==> config.mk <==
export PLATFORM = asap7
export DESIGN_NAME = fpu_issue_ctrl
export DESIGN_NICKNAME = d
export VERILOG_FILES = /design/src/rtl/fpu_issue_ctrl_pkg.sv /design/src/rtl/fpu_rm_resolve.sv /design/src/rtl/fpu_issue_ctrl.sv
export SDC_FILE = /design/constraint.sdc
export NUM_CORES = 1
export LEC_CHECK = 0
export ABC_AREA = 1
export BUFFER_PORTS_ARGS = -buffer_cell BUFx2_ASAP7_75t_R
export CAP_MARGIN = 20
export CORE_MARGIN = 0.5
export CORE_UTILIZATION = 52
export CORNER = TC
export DETAILED_ROUTE_END_ITERATION = 16
export HOLD_SLACK_MARGIN = 12.0
export PLACE_DENSITY = 0.83
export SLEW_MARGIN = 20
export SYNTH_ARGS = -nofsm -noshare
export SYNTH_HDL_FRONTEND = slang
export SYNTH_SLANG_ARGS = --single-unit
==> constraint.sdc <==
# times in ps, capacitances in fF
create_clock -name clk -period 340 [get_ports clk]
set_input_delay 17 -clock clk [delete_from_list [all_inputs] [get_ports clk]]
set_output_delay 17 -clock clk [all_outputs]
set_load 0.5 [all_outputs]
==> src/rtl/fpu_issue_ctrl_pkg.sv <==
// Shared encodings for the FPU issue sequencer: FSM states, rounding modes,
// fflags bit positions and the captured-response record.
package fpu_issue_ctrl_pkg;

   localparam logic [1:0] ST_IDLE  = 2'd0;
   localparam logic [1:0] ST_ISSUE = 2'd1;
   localparam logic [1:0] ST_WAIT  = 2'd2;
   localparam logic [1:0] ST_RESP  = 2'd3;

   localparam logic [2:0] RM_RNE = 3'b000;
   localparam logic [2:0] RM_RTZ = 3'b001;
   localparam logic [2:0] RM_RDN = 3'b010;
   localparam logic [2:0] RM_RUP = 3'b011;
   localparam logic [2:0] RM_RMM = 3'b100;
   localparam logic [2:0] RM_DYN = 3'b111;

   localparam int FF_NV = 4;
   localparam int FF_DZ = 3;
   localparam int FF_OF = 2;
   localparam int FF_UF = 1;
   localparam int FF_NX = 0;

   localparam logic [31:0] CANON_NAN = 32'h7FC0_0000;

   typedef struct packed {
      logic [31:0] data;
      logic [4:0]  rd;
      logic        illegal;
      logic [4:0]  flags;
   } rsp_t;

   function automatic logic rm_is_static(input logic [2:0] rm);
      case (rm)
         RM_RNE, RM_RTZ, RM_RDN, RM_RUP, RM_RMM: rm_is_static = 1'b1;
         default:                                rm_is_static = 1'b0;
      endcase
   endfunction

endpackage

==> src/rtl/fpu_rm_resolve.sv <==
// Rounding-mode resolution: DYN selects fcsr.frm; anything that does not end
// up as one of the five static modes is reported illegal.
module fpu_rm_resolve
   import fpu_issue_ctrl_pkg::*;
(
   input  logic [2:0] rm_i,
   input  logic [2:0] frm_i,
   output logic [2:0] rm_o,
   output logic       illegal_o
);

   always_comb begin
      rm_o      = (rm_i == RM_DYN) ? frm_i : rm_i;
      illegal_o = !rm_is_static(rm_o);
   end

endmodule

==> src/rtl/fpu_issue_ctrl.sv <==
// Issue sequencer between F-extension decode and the FPU_S datapath:
// one operation in flight, latency timer plus busy wait, one-shot fflags update.
//
// state    | meaning
// ST_IDLE  | ready for a request
// ST_ISSUE | operands held, start pulse to the FPU
// ST_WAIT  | latency down-counter, then wait for busy to drop
// ST_RESP  | response presented to writeback until accepted
module fpu_issue_ctrl
   import fpu_issue_ctrl_pkg::*;
#(
   parameter int MIN_LAT = 1,
   parameter int CNT_W   = 4
) (
   input  logic        clk,
   input  logic        rstLow,
   input  logic        flush_i,
   input  logic        req_valid_i,
   output logic        req_ready_o,
   input  logic [31:0] req_rs1_i,
   input  logic [31:0] req_rs2_i,
   input  logic [31:0] req_rs3_i,
   input  logic [4:0]  req_funct5_i,
   input  logic [2:0]  req_rm_i,
   input  logic [4:0]  req_rd_i,
   input  logic [2:0]  fcsr_frm_i,
   output logic [31:0] fpu_rs1_o,
   output logic [31:0] fpu_rs2_o,
   output logic [31:0] fpu_rs3_o,
   output logic [4:0]  fpu_funct5_o,
   output logic [2:0]  fpu_frm_o,
   output logic        fpu_start_o,
   input  logic [31:0] fpu_res_i,
   input  logic [4:0]  fpu_fflags_i,
   input  logic        fpu_busy_i,
   output logic        rsp_valid_o,
   input  logic        rsp_ready_i,
   output logic [31:0] rsp_data_o,
   output logic [4:0]  rsp_rd_o,
   output logic        rsp_illegal_o,
   output logic        fflags_set_valid_o,
   output logic [4:0]  fflags_set_o
);

   logic [1:0]       state_q, state_d;
   logic [31:0]      rs1_q, rs1_d, rs2_q, rs2_d, rs3_q, rs3_d;
   logic [4:0]       funct5_q, funct5_d;
   logic [2:0]       frm_q, frm_d;
   logic [CNT_W-1:0] cnt_q, cnt_d;
   rsp_t             rsp_q, rsp_d;

   logic       accept;
   logic [2:0] rm_res;
   logic       rm_illegal;

   fpu_rm_resolve u_rm_resolve (
      .rm_i      (req_rm_i),
      .frm_i     (fcsr_frm_i),
      .rm_o      (rm_res),
      .illegal_o (rm_illegal)
   );

   assign req_ready_o = (state_q == ST_IDLE) & !flush_i & rstLow;
   assign accept      = req_valid_i & req_ready_o;

   always_comb begin
      state_d  = state_q;
      rs1_d    = rs1_q;
      rs2_d    = rs2_q;
      rs3_d    = rs3_q;
      funct5_d = funct5_q;
      frm_d    = frm_q;
      cnt_d    = cnt_q;
      rsp_d    = rsp_q;
      // A flush abandons whatever is in flight; nothing is captured that cycle.
      if (flush_i) begin
         state_d = ST_IDLE;
      end else begin
         case (state_q)
            ST_IDLE: begin
               if (accept) begin
                  rs1_d         = req_rs1_i;
                  rs2_d         = req_rs2_i;
                  rs3_d         = req_rs3_i;
                  funct5_d      = req_funct5_i;
                  frm_d         = rm_res;
                  rsp_d.data    = '0;
                  rsp_d.rd      = req_rd_i;
                  rsp_d.illegal = rm_illegal;
                  rsp_d.flags   = '0;
                  state_d       = rm_illegal ? ST_RESP : ST_ISSUE;
               end
            end
            ST_ISSUE: begin
               // WAIT is entered one cycle after start, so it holds MIN_LAT-1.
               cnt_d   = CNT_W'(MIN_LAT - 1);
               state_d = ST_WAIT;
            end
            ST_WAIT: begin
               if (cnt_q != '0) begin
                  cnt_d = cnt_q - CNT_W'(1);
               end else if (!fpu_busy_i) begin
                  rsp_d.data  = fpu_res_i;
                  rsp_d.flags = fpu_fflags_i;
                  state_d     = ST_RESP;
               end
            end
            ST_RESP: begin
               if (rsp_ready_i) begin
                  state_d = ST_IDLE;
               end
            end
            default: state_d = ST_IDLE;
         endcase
      end
   end

   always_ff @(posedge clk or negedge rstLow) begin
      if (!rstLow) begin
         state_q  <= ST_IDLE;
         rs1_q    <= '0;
         rs2_q    <= '0;
         rs3_q    <= '0;
         funct5_q <= '0;
         frm_q    <= '0;
         cnt_q    <= '0;
         rsp_q    <= '0;
      end else begin
         state_q  <= state_d;
         rs1_q    <= rs1_d;
         rs2_q    <= rs2_d;
         rs3_q    <= rs3_d;
         funct5_q <= funct5_d;
         frm_q    <= frm_d;
         cnt_q    <= cnt_d;
         rsp_q    <= rsp_d;
      end
   end

   assign fpu_rs1_o    = rs1_q;
   assign fpu_rs2_o    = rs2_q;
   assign fpu_rs3_o    = rs3_q;
   assign fpu_funct5_o = funct5_q;
   assign fpu_frm_o    = frm_q;
   assign fpu_start_o  = (state_q == ST_ISSUE) & !flush_i;

   assign rsp_valid_o   = (state_q == ST_RESP) & !flush_i;
   assign rsp_data_o    = rsp_q.data;
   assign rsp_rd_o      = rsp_q.rd;
   assign rsp_illegal_o = rsp_q.illegal;

   assign fflags_set_valid_o = rsp_valid_o & rsp_ready_i;
   assign fflags_set_o       = fflags_set_valid_o ? rsp_q.flags : 5'b0;

endmodule
==> impl_metrics.csv, run 1 <==
group,metric,value,unit
status,status,"finished with violations",
status,violations,"setup timing",
setup_path,setup.worst_path.end_class,"output port",
yosys,ys_ff_latch,153,
power_and_ir_drop,swShare,38.18,%
clocking,cts_buffer_depth,2,
layout,multi_input_area,38.49,sq um
clocking,cts_tree,"done",
sta,fmax,2.795,GHz
setup_path,critPathMaxStageDelay,70,ps
layout,final_core_util,84.01,%
setup_path,critPathSlowestCell,"DFFASRHQNx1",
power_and_ir_drop,vdd_drop_max,0.007855,V
setup_path,crit_arrival,341,ps
setup_path,cp_max_fo,71,
setup_path,crit_type,"flop to output port",
floorplan,io-pin-count,306,
hold_path,holdCritPathClass,"input pin to flop",
yosys,yosysTopAreaCellShare,52.16,%
sta,final-max-slew-violation-count,0,
sta,tightest_slew,170.5,ps
power_and_ir_drop,clock_power_share,18.7,%
clocking,clk_pin_slew,20,ps
clocking,root_buffer,"BUFx4",
global_route,grt_remaining_overflow,0,
global_route,m3_usage,33.99,%
route,drtIter0Drc,432,
yosys,synth-async-reset-ratio,100.0,%
layout,drive_above_1_share,49.59,%
route,drc,0,
yosys,synthFlopType,"DFFASRHQNx1",
power_and_ir_drop,p_switching,1.002,mW
sta,max-slew-margin-rel,46.71,%
clocking,clk_latency,85,ps
sta,finalClockSkew,5.515,ps
global_route,grt_usage,15.53,%
floorplan,die_w,15.62,um
route,vias_per_cell,6.629,
clocking,clkSinkCount,153,
route,dr_total_vias,12080,
sta,fin_tns_setup,-17.84,ps
power_and_ir_drop,p_total,2.623,mW
yosys,yosys.cell_types.count,26,
setup_path,worstPathCellList,"AND2x2 -> AND3x4 -> BUFx12f -> BUFx2",
global_route,use_m2,31.85,%
clocking,h-tree-depth,4,
layout,area_delta_synth_final,60.59,%
route,routed_wirelength,3.881,mm
sta,min_period,357.8,ps
sta,hold_viol_final,0,
route,firstDrtPassIters,4,
power_and_ir_drop,p_comb_share,46.6,%
layout,nets,1857,
global_route,grt_pass1_vias,9818,
place,gp_congestion,0.5481,
layout,antenna_cells,0,
yosys,syn_area_per_cell,0.1353,sq um
clocking,cts_buffers,17,
flow_run,max_cap_viol_count,0,
place,dp_hpwl,1.744,mm
global_route,gr-max-usage-layer,"M3",
layout,final_cells,1822,
yosys,yosysMostFrequentCell,"INVx1",
yosys,netlist_top_cells_area,"DFFASRHQNx1, AND3x1, AO21x1",
yosys,synthTopCellsByCount,"INVx1, DFFASRHQNx1, AND3x1, AO21x1, NAND2x1",
yosys,yosysSeqAreaShare,52.16,%
power_and_ir_drop,power.density,14690,mW/mm^2
global_route,grt_pass1_wl,4.845,mm
power_and_ir_drop,internal-power,1.621,mW
place,post-place-cells,1305,
floorplan,start_util,52.31,%
floorplan,num_rows,54,
global_route,use_m4,4.675,%
floorplan,die_y,15.62,um
sta,finalCritPeriodShare,105.2,%
yosys,syn_inst,822,
yosys,yosysWarnings,1,
floorplan,fp.dieArea,244.1,sq um
yosys,netlist_area,111.2,sq um
power_and_ir_drop,leakagePower,138.3,nW
route,antenna_left,0,
route,wl_per_cell,2.130,um
sta,setup_violations,1,
global_route,grt_max_degree,93,
setup_path,crit_required,323,ps
place,pre_cts_slack,34.41,ps
yosys,synth_top_cell_by_area,"DFFASRHQNx1",
setup_path,critPathLaunchType,"flop",
layout,n_fill_cell,655,
layout,seqCellArea,58.00,sq um
power_and_ir_drop,p_seq_share,34.7,%
sta,finalWorstSetupSlack,-17.84,ps
floorplan,core,212.6,sq um
place,portBuffers,305,
## cells in the final DEF (no fill, tap or decap), types with 3 or more instances in the layout
master and n:
BUFx2 787, BUFx6f 6, OAI21x1 45, AOI21x1 6, TIEHIx1 153, INVx3 3, NAND2x1 84, DFFASRHQNx1 153
NOR2x1 5, BUFx3 8, INVx6 3, CKINVDCx5p33 3, AND3x1 112, AO21x1 111, BUFx10 16, OR3x1 37
AND2x2 7, INVx1 155
## power groups by stage
stage / registers (mW) / logic (mW) / clock network (mW)
5_1_grt: 0.917 / 1.26 / 0.505
3_3_place_gp: 0.903 / 0.997 / 0
2_1_floorplan: 0.898 / 0.749 / 0
3_5_place_dp: 0.908 / 1.01 / 0
4_1_cts: 0.894 / 1.08 / 0.484
6_report: 0.909 / 1.22 / 0.491
## path summary, 6_finish.rpt
kind | startpoint | slack (ps) | to | cells after the start
max | state_q[0] | -18 | req_ready_o | 4
min | req_rs3_i[19] | 14 | fpu_rs3_o[19] | 6
max reg2reg | state_q[0] | 5 | rsp_data_o[9] | 7
min reg2reg | cnt_q[3] | 58 | cnt_q[3] | 1
max in group asynchronous | rstLow | 134 | rsp_data_o[24] | 8
min in group asynchronous | rstLow | 27 | cnt_q[1] | 6
## timing repair
action                                  CTS  global route
endpoints found under the hold margin   227            82
setup buffers                             1             2
endpoints found under the setup margin    1             1
hold buffers                            269           214
resized for setup                         3             0
gates cloned                              0             0
## cell families after synthesis
family	Yosys count	synth area share [%]
buf+inv	251	13.19
xor+xnor	2	0.2884
simple gates	250	19.89
compound gates	165	14.44
other cells	1	0.03933
flops	153	52.16
## metal layers
layer / routed length (um) / up-vias
M2: 965 / 6062
M5: 216 / 0
M6: 0 / 0
M4: 593 / 308
M1: - / 4149
M7: 0 / -
M3: 2105 / 1559
## sequential cells by signal, indices dropped and copies added, names as in the netlist
name,cells
fpu_rs1_o,32
fpu_rs2_o,32
fpu_rs3_o,32
rsp_data_o,32
fpu_funct5_o,5
rsp_q,5
rsp_rd_o,5
cnt_q,4
fpu_frm_o,3
state_q,2
rsp_illegal_o,1
## through the flow
step	hold slack [ps]	area, sq um
after global routing	12.05	178.6
after global placement	25.50	137.0
after detailed placement	25.42	137.0
final	14.38	178.6
after CTS	-35.83	162.8
after floorplan	-4.163	117.9
## cell type report
| cell class | count | share of cell area [%] |
|---|---|---|
| sequential | 153 | 32.48 |
| tap | 108 | 1.764 |
| clock inverter | 14 | 1.486 |
| tie | 153 | 3.748 |
| clock buffer | 17 | 1.886 |
| timing repair buffer | 803 | 33.21 |
| multi-input combinational | 417 | 21.55 |
| inverter | 157 | 3.870 |
## critical path: cells and delay by family (launching register included)
family / cells / cell delay (ps)
buf+inv: 2 / 71
flops: 1 / 70
simple gates: 2 / 65
(Power assumes the default switching activity.)
==> run 2: changes to the inputs <==
--- a/config.mk
+++ b/config.mk
@@ -5,15 +5,14 @@
 export SDC_FILE = /design/constraint.sdc
 export NUM_CORES = 1
 export LEC_CHECK = 0
-export ABC_AREA = 1
 export BUFFER_PORTS_ARGS = -buffer_cell BUFx2_ASAP7_75t_R
 export CAP_MARGIN = 20
-export CORE_MARGIN = 0.5
-export CORE_UTILIZATION = 52
+export CORE_MARGIN = 1
+export CORE_UTILIZATION = 51
 export CORNER = TC
 export DETAILED_ROUTE_END_ITERATION = 16
 export HOLD_SLACK_MARGIN = 12.0
-export PLACE_DENSITY = 0.83
+export PLACE_DENSITY = 0.82
 export SLEW_MARGIN = 20
 export SYNTH_ARGS = -nofsm -noshare
 export SYNTH_HDL_FRONTEND = slang
==> run 2 against run 1 <==
  * The run now ends clean
  * Combinational power decreased by 61%
  * Fmax increased by 6.6%
  * Area after synthesis decreased by 6.4%
  * Largest cell class unchanged
  * Largest power group is now registers
==> impl_metrics.csv, run 2 <==
group,metric,value,unit
status,status,"finished clean",
floorplan,start_util,51.98,%
yosys,yosysWarnings,1,
place,pre_cts_slack,49.41,ps
layout,nets,1764,
sta,finalClockSkew,6.266,ps
layout,final_cell_mix,"BUFx2, INVx1, DFFASRHQNx1, TIEHIx1, AND2x2",
route,wl_per_cell,2.254,um
floorplan,die_y,16.28,um
setup_path,setup.worst_path.end_class,"flop",
route,drtIter0Drc,385,
yosys,synth_fa_ha_area_share,0,%
yosys,syn_area_per_cell,0.1431,sq um
yosys,netlist_area,104.0,sq um
hold_path,holdCritPathClass,"input pin to flop",
yosys,synth-compound-area-share,14.64,%
layout,final_common_cell,"BUFx2",
yosys,yosysMostFrequentCell,"INVx1",
sta,min_period,335.8,ps
clocking,cts_buffer_depth,2,
place,post-place-cells,1220,
clocking,root_buffer,"BUFx4",
yosys,syn_inst,727,
global_route,grt_pass1_wl,4.751,mm
global_route,grt_pass1_vias,9221,
layout,drive_above_1_share,61.34,%
sta,fmax,2.978,GHz
place,gp_congestion,0.5580,
route,dr_total_vias,11060,
flow_run,max_cap_viol_count,0,
yosys,synth-simple-area-share,15.74,%
sta,final-max-slew-violation-count,0,
yosys,synthTopCellsByCount,"INVx1, DFFASRHQNx1, AND2x2, AO21x1, BUFx2",
setup_path,reg2reg_setup_slack,4,ps
route,wl_m3,2.057,mm
route,vias_per_cell,6.406,
clocking,cts_buffers,17,
global_route,grt_max_degree,154,
sta,finalCritPeriodShare,98.77,%
yosys,yosysSeqAreaShare,55.75,%
floorplan,core,200.2,sq um
global_route,grt_remaining_overflow,0,
yosys,synth_xor_area_share,0.1541,%
yosys,yosysTopAreaCellShare,55.75,%
route,antenna_left,0,
sta,tightest_slew,143.5,ps
setup_path,r2r-start,"state_q[0]",
route,firstDrtPassIters,4,
floorplan,num_rows,52,
place,portBuffers,305,
layout,stdcell_area,171.5,sq um
yosys,netlist_top_cells_area,"DFFASRHQNx1, AND2x2, AO21x1",
route,routed_wirelength,3.890,mm
setup_path,crit_arrival,399,ps
place,dp_hpwl,1.788,mm
layout,area_delta_synth_final,64.83,%
clocking,h-tree-depth,4,
sta,fin_tns_setup,0,ps
sta,setup_violations,0,
sta,finalWorstSetupSlack,4.193,ps
floorplan,io-pin-count,306,
place,place_area,130.3,sq um
power_and_ir_drop,leakagePower,143.2,nW
clocking,clk_pin_slew,18,ps
setup_path,timing.rr.end,"rsp_rd_o[0]",
yosys,synth_top_cell_by_area,"DFFASRHQNx1",
sta,hold_viol_final,0,
setup_path,worst_r2r_path_depth,6,
clocking,clk_latency,85,ps
global_route,grt_usage,14.21,%
yosys,synth-async-reset-ratio,100.0,%
layout,final_cells,1726,
setup_path,critPathLaunchType,"flop",
floorplan,die_w,16.28,um
setup_path,cp_max_fo,76,
power_and_ir_drop,power.density,8956,mW/mm^2
route,wl_m2,990,um
floorplan,fp.dieArea,265.1,sq um
power_and_ir_drop,vdd_drop_max,0.004711,V
hold_path,holdCritStartpoint,"fcsr_frm_i[0]",
sta,max-slew-margin-rel,55.15,%
yosys,synth_comb_area_leader,"simple AND/OR/NAND/NOR gates",
power_and_ir_drop,p_total,1.536,mW
yosys,yosys.cell_types.count,31,
hold_path,hold_end,"rsp_illegal_o",
yosys,ys_ff_latch,153,
route,dr_wl_m4,583,um
setup_path,crit_type,"flop to flop",
setup_path,crit_required,404,ps
yosys,synthFlopType,"DFFASRHQNx1",
clocking,cts_tree,"done",
hold_path,holdPathStages,6,
clocking,clkSinkCount,153,
layout,antenna_cells,0,
layout,final_core_util,85.68,%
route,drc,0,
sta,worst_hold_slack,18.42,ps
run 2: cell count changes after synthesis, moves of 11 or more:
cell,change
OR3x1,-33
AND3x1,-105
BUFx3,-11
OAI21x1,-40
AO21x2,+50
AND5x1,+37
NAND2x1,-78
AND2x2,+100
AO21x1,-14
run 2: layout make-up:
cell class	count	area (sq um)
tie	153	6.692
timing repair buffer	792	58.90
clock inverter	14	2.595
sequential	153	58.00
tap	104	3.033
clock buffer	18	3.543
fill	619	28.66
inverter	159	6.955
multi-input combinational	333	31.77
run 2: cells by family after synthesis:
logic type,Yosys count
other,1
AO/OA/AOI/OAI,161
flip-flops,153
buffers and inverters,240
XOR/XNOR,1
AND/OR/NAND/NOR,171
run 2: critical path: stages (launching register included):
cell	delay (ps)
DFFASRHQNx1	82
AND2x4	33
AND4x2	44
BUFx6f	37
AND2x2	42
BUFx2	20
AO21x1	17
run 2: routing by layer:
metal	track usage, %	part of all wire [%]
M5	6.195	6.6
M7	0	0
M2	28.01	25
M6	0	0
M4	6.057	15
M3	29.51	53
run 2: how the worst max path moves through the flow:
| stage | startpoint | to | slack [ps] | depth (start not counted) |
|---|---|---|---|---|
| floorplan | cnt_q[0] | rsp_data_o[12] | 84 | 6 |
| detailed placement | state_q[1] | fpu_rs1_o[21] | 49 | 5 |
| finish | state_q[0] | rsp_rd_o[0] | 4 | 6 |
| global route | state_q[1] | fflags_set_o[0] | -2 | 5 |
| global placement | cnt_q[0] | rsp_data_o[14] | 52 | 5 |
| CTS | state_q[1] | fpu_start_o | 12 | 5 |
run 2: repair_timing:
| item | in CTS | in global routing |
|---|---|---|
| hold buffers | 251 | 221 |
| endpoints found under the setup margin | 0 | 1 |
| setup buffers | 0 | 1 |
| resized for setup | 0 | 0 |
| endpoints found under the hold margin | 306 | 143 |
run 2: power by group:
part	total (mW)	internal, mW	leakage [nW]	switching (mW)
clock	0.499	0.244	7.29	0.255
combinational	0.475	0.255	111	0.220
sequential	0.562	0.523	24.7	0.0393
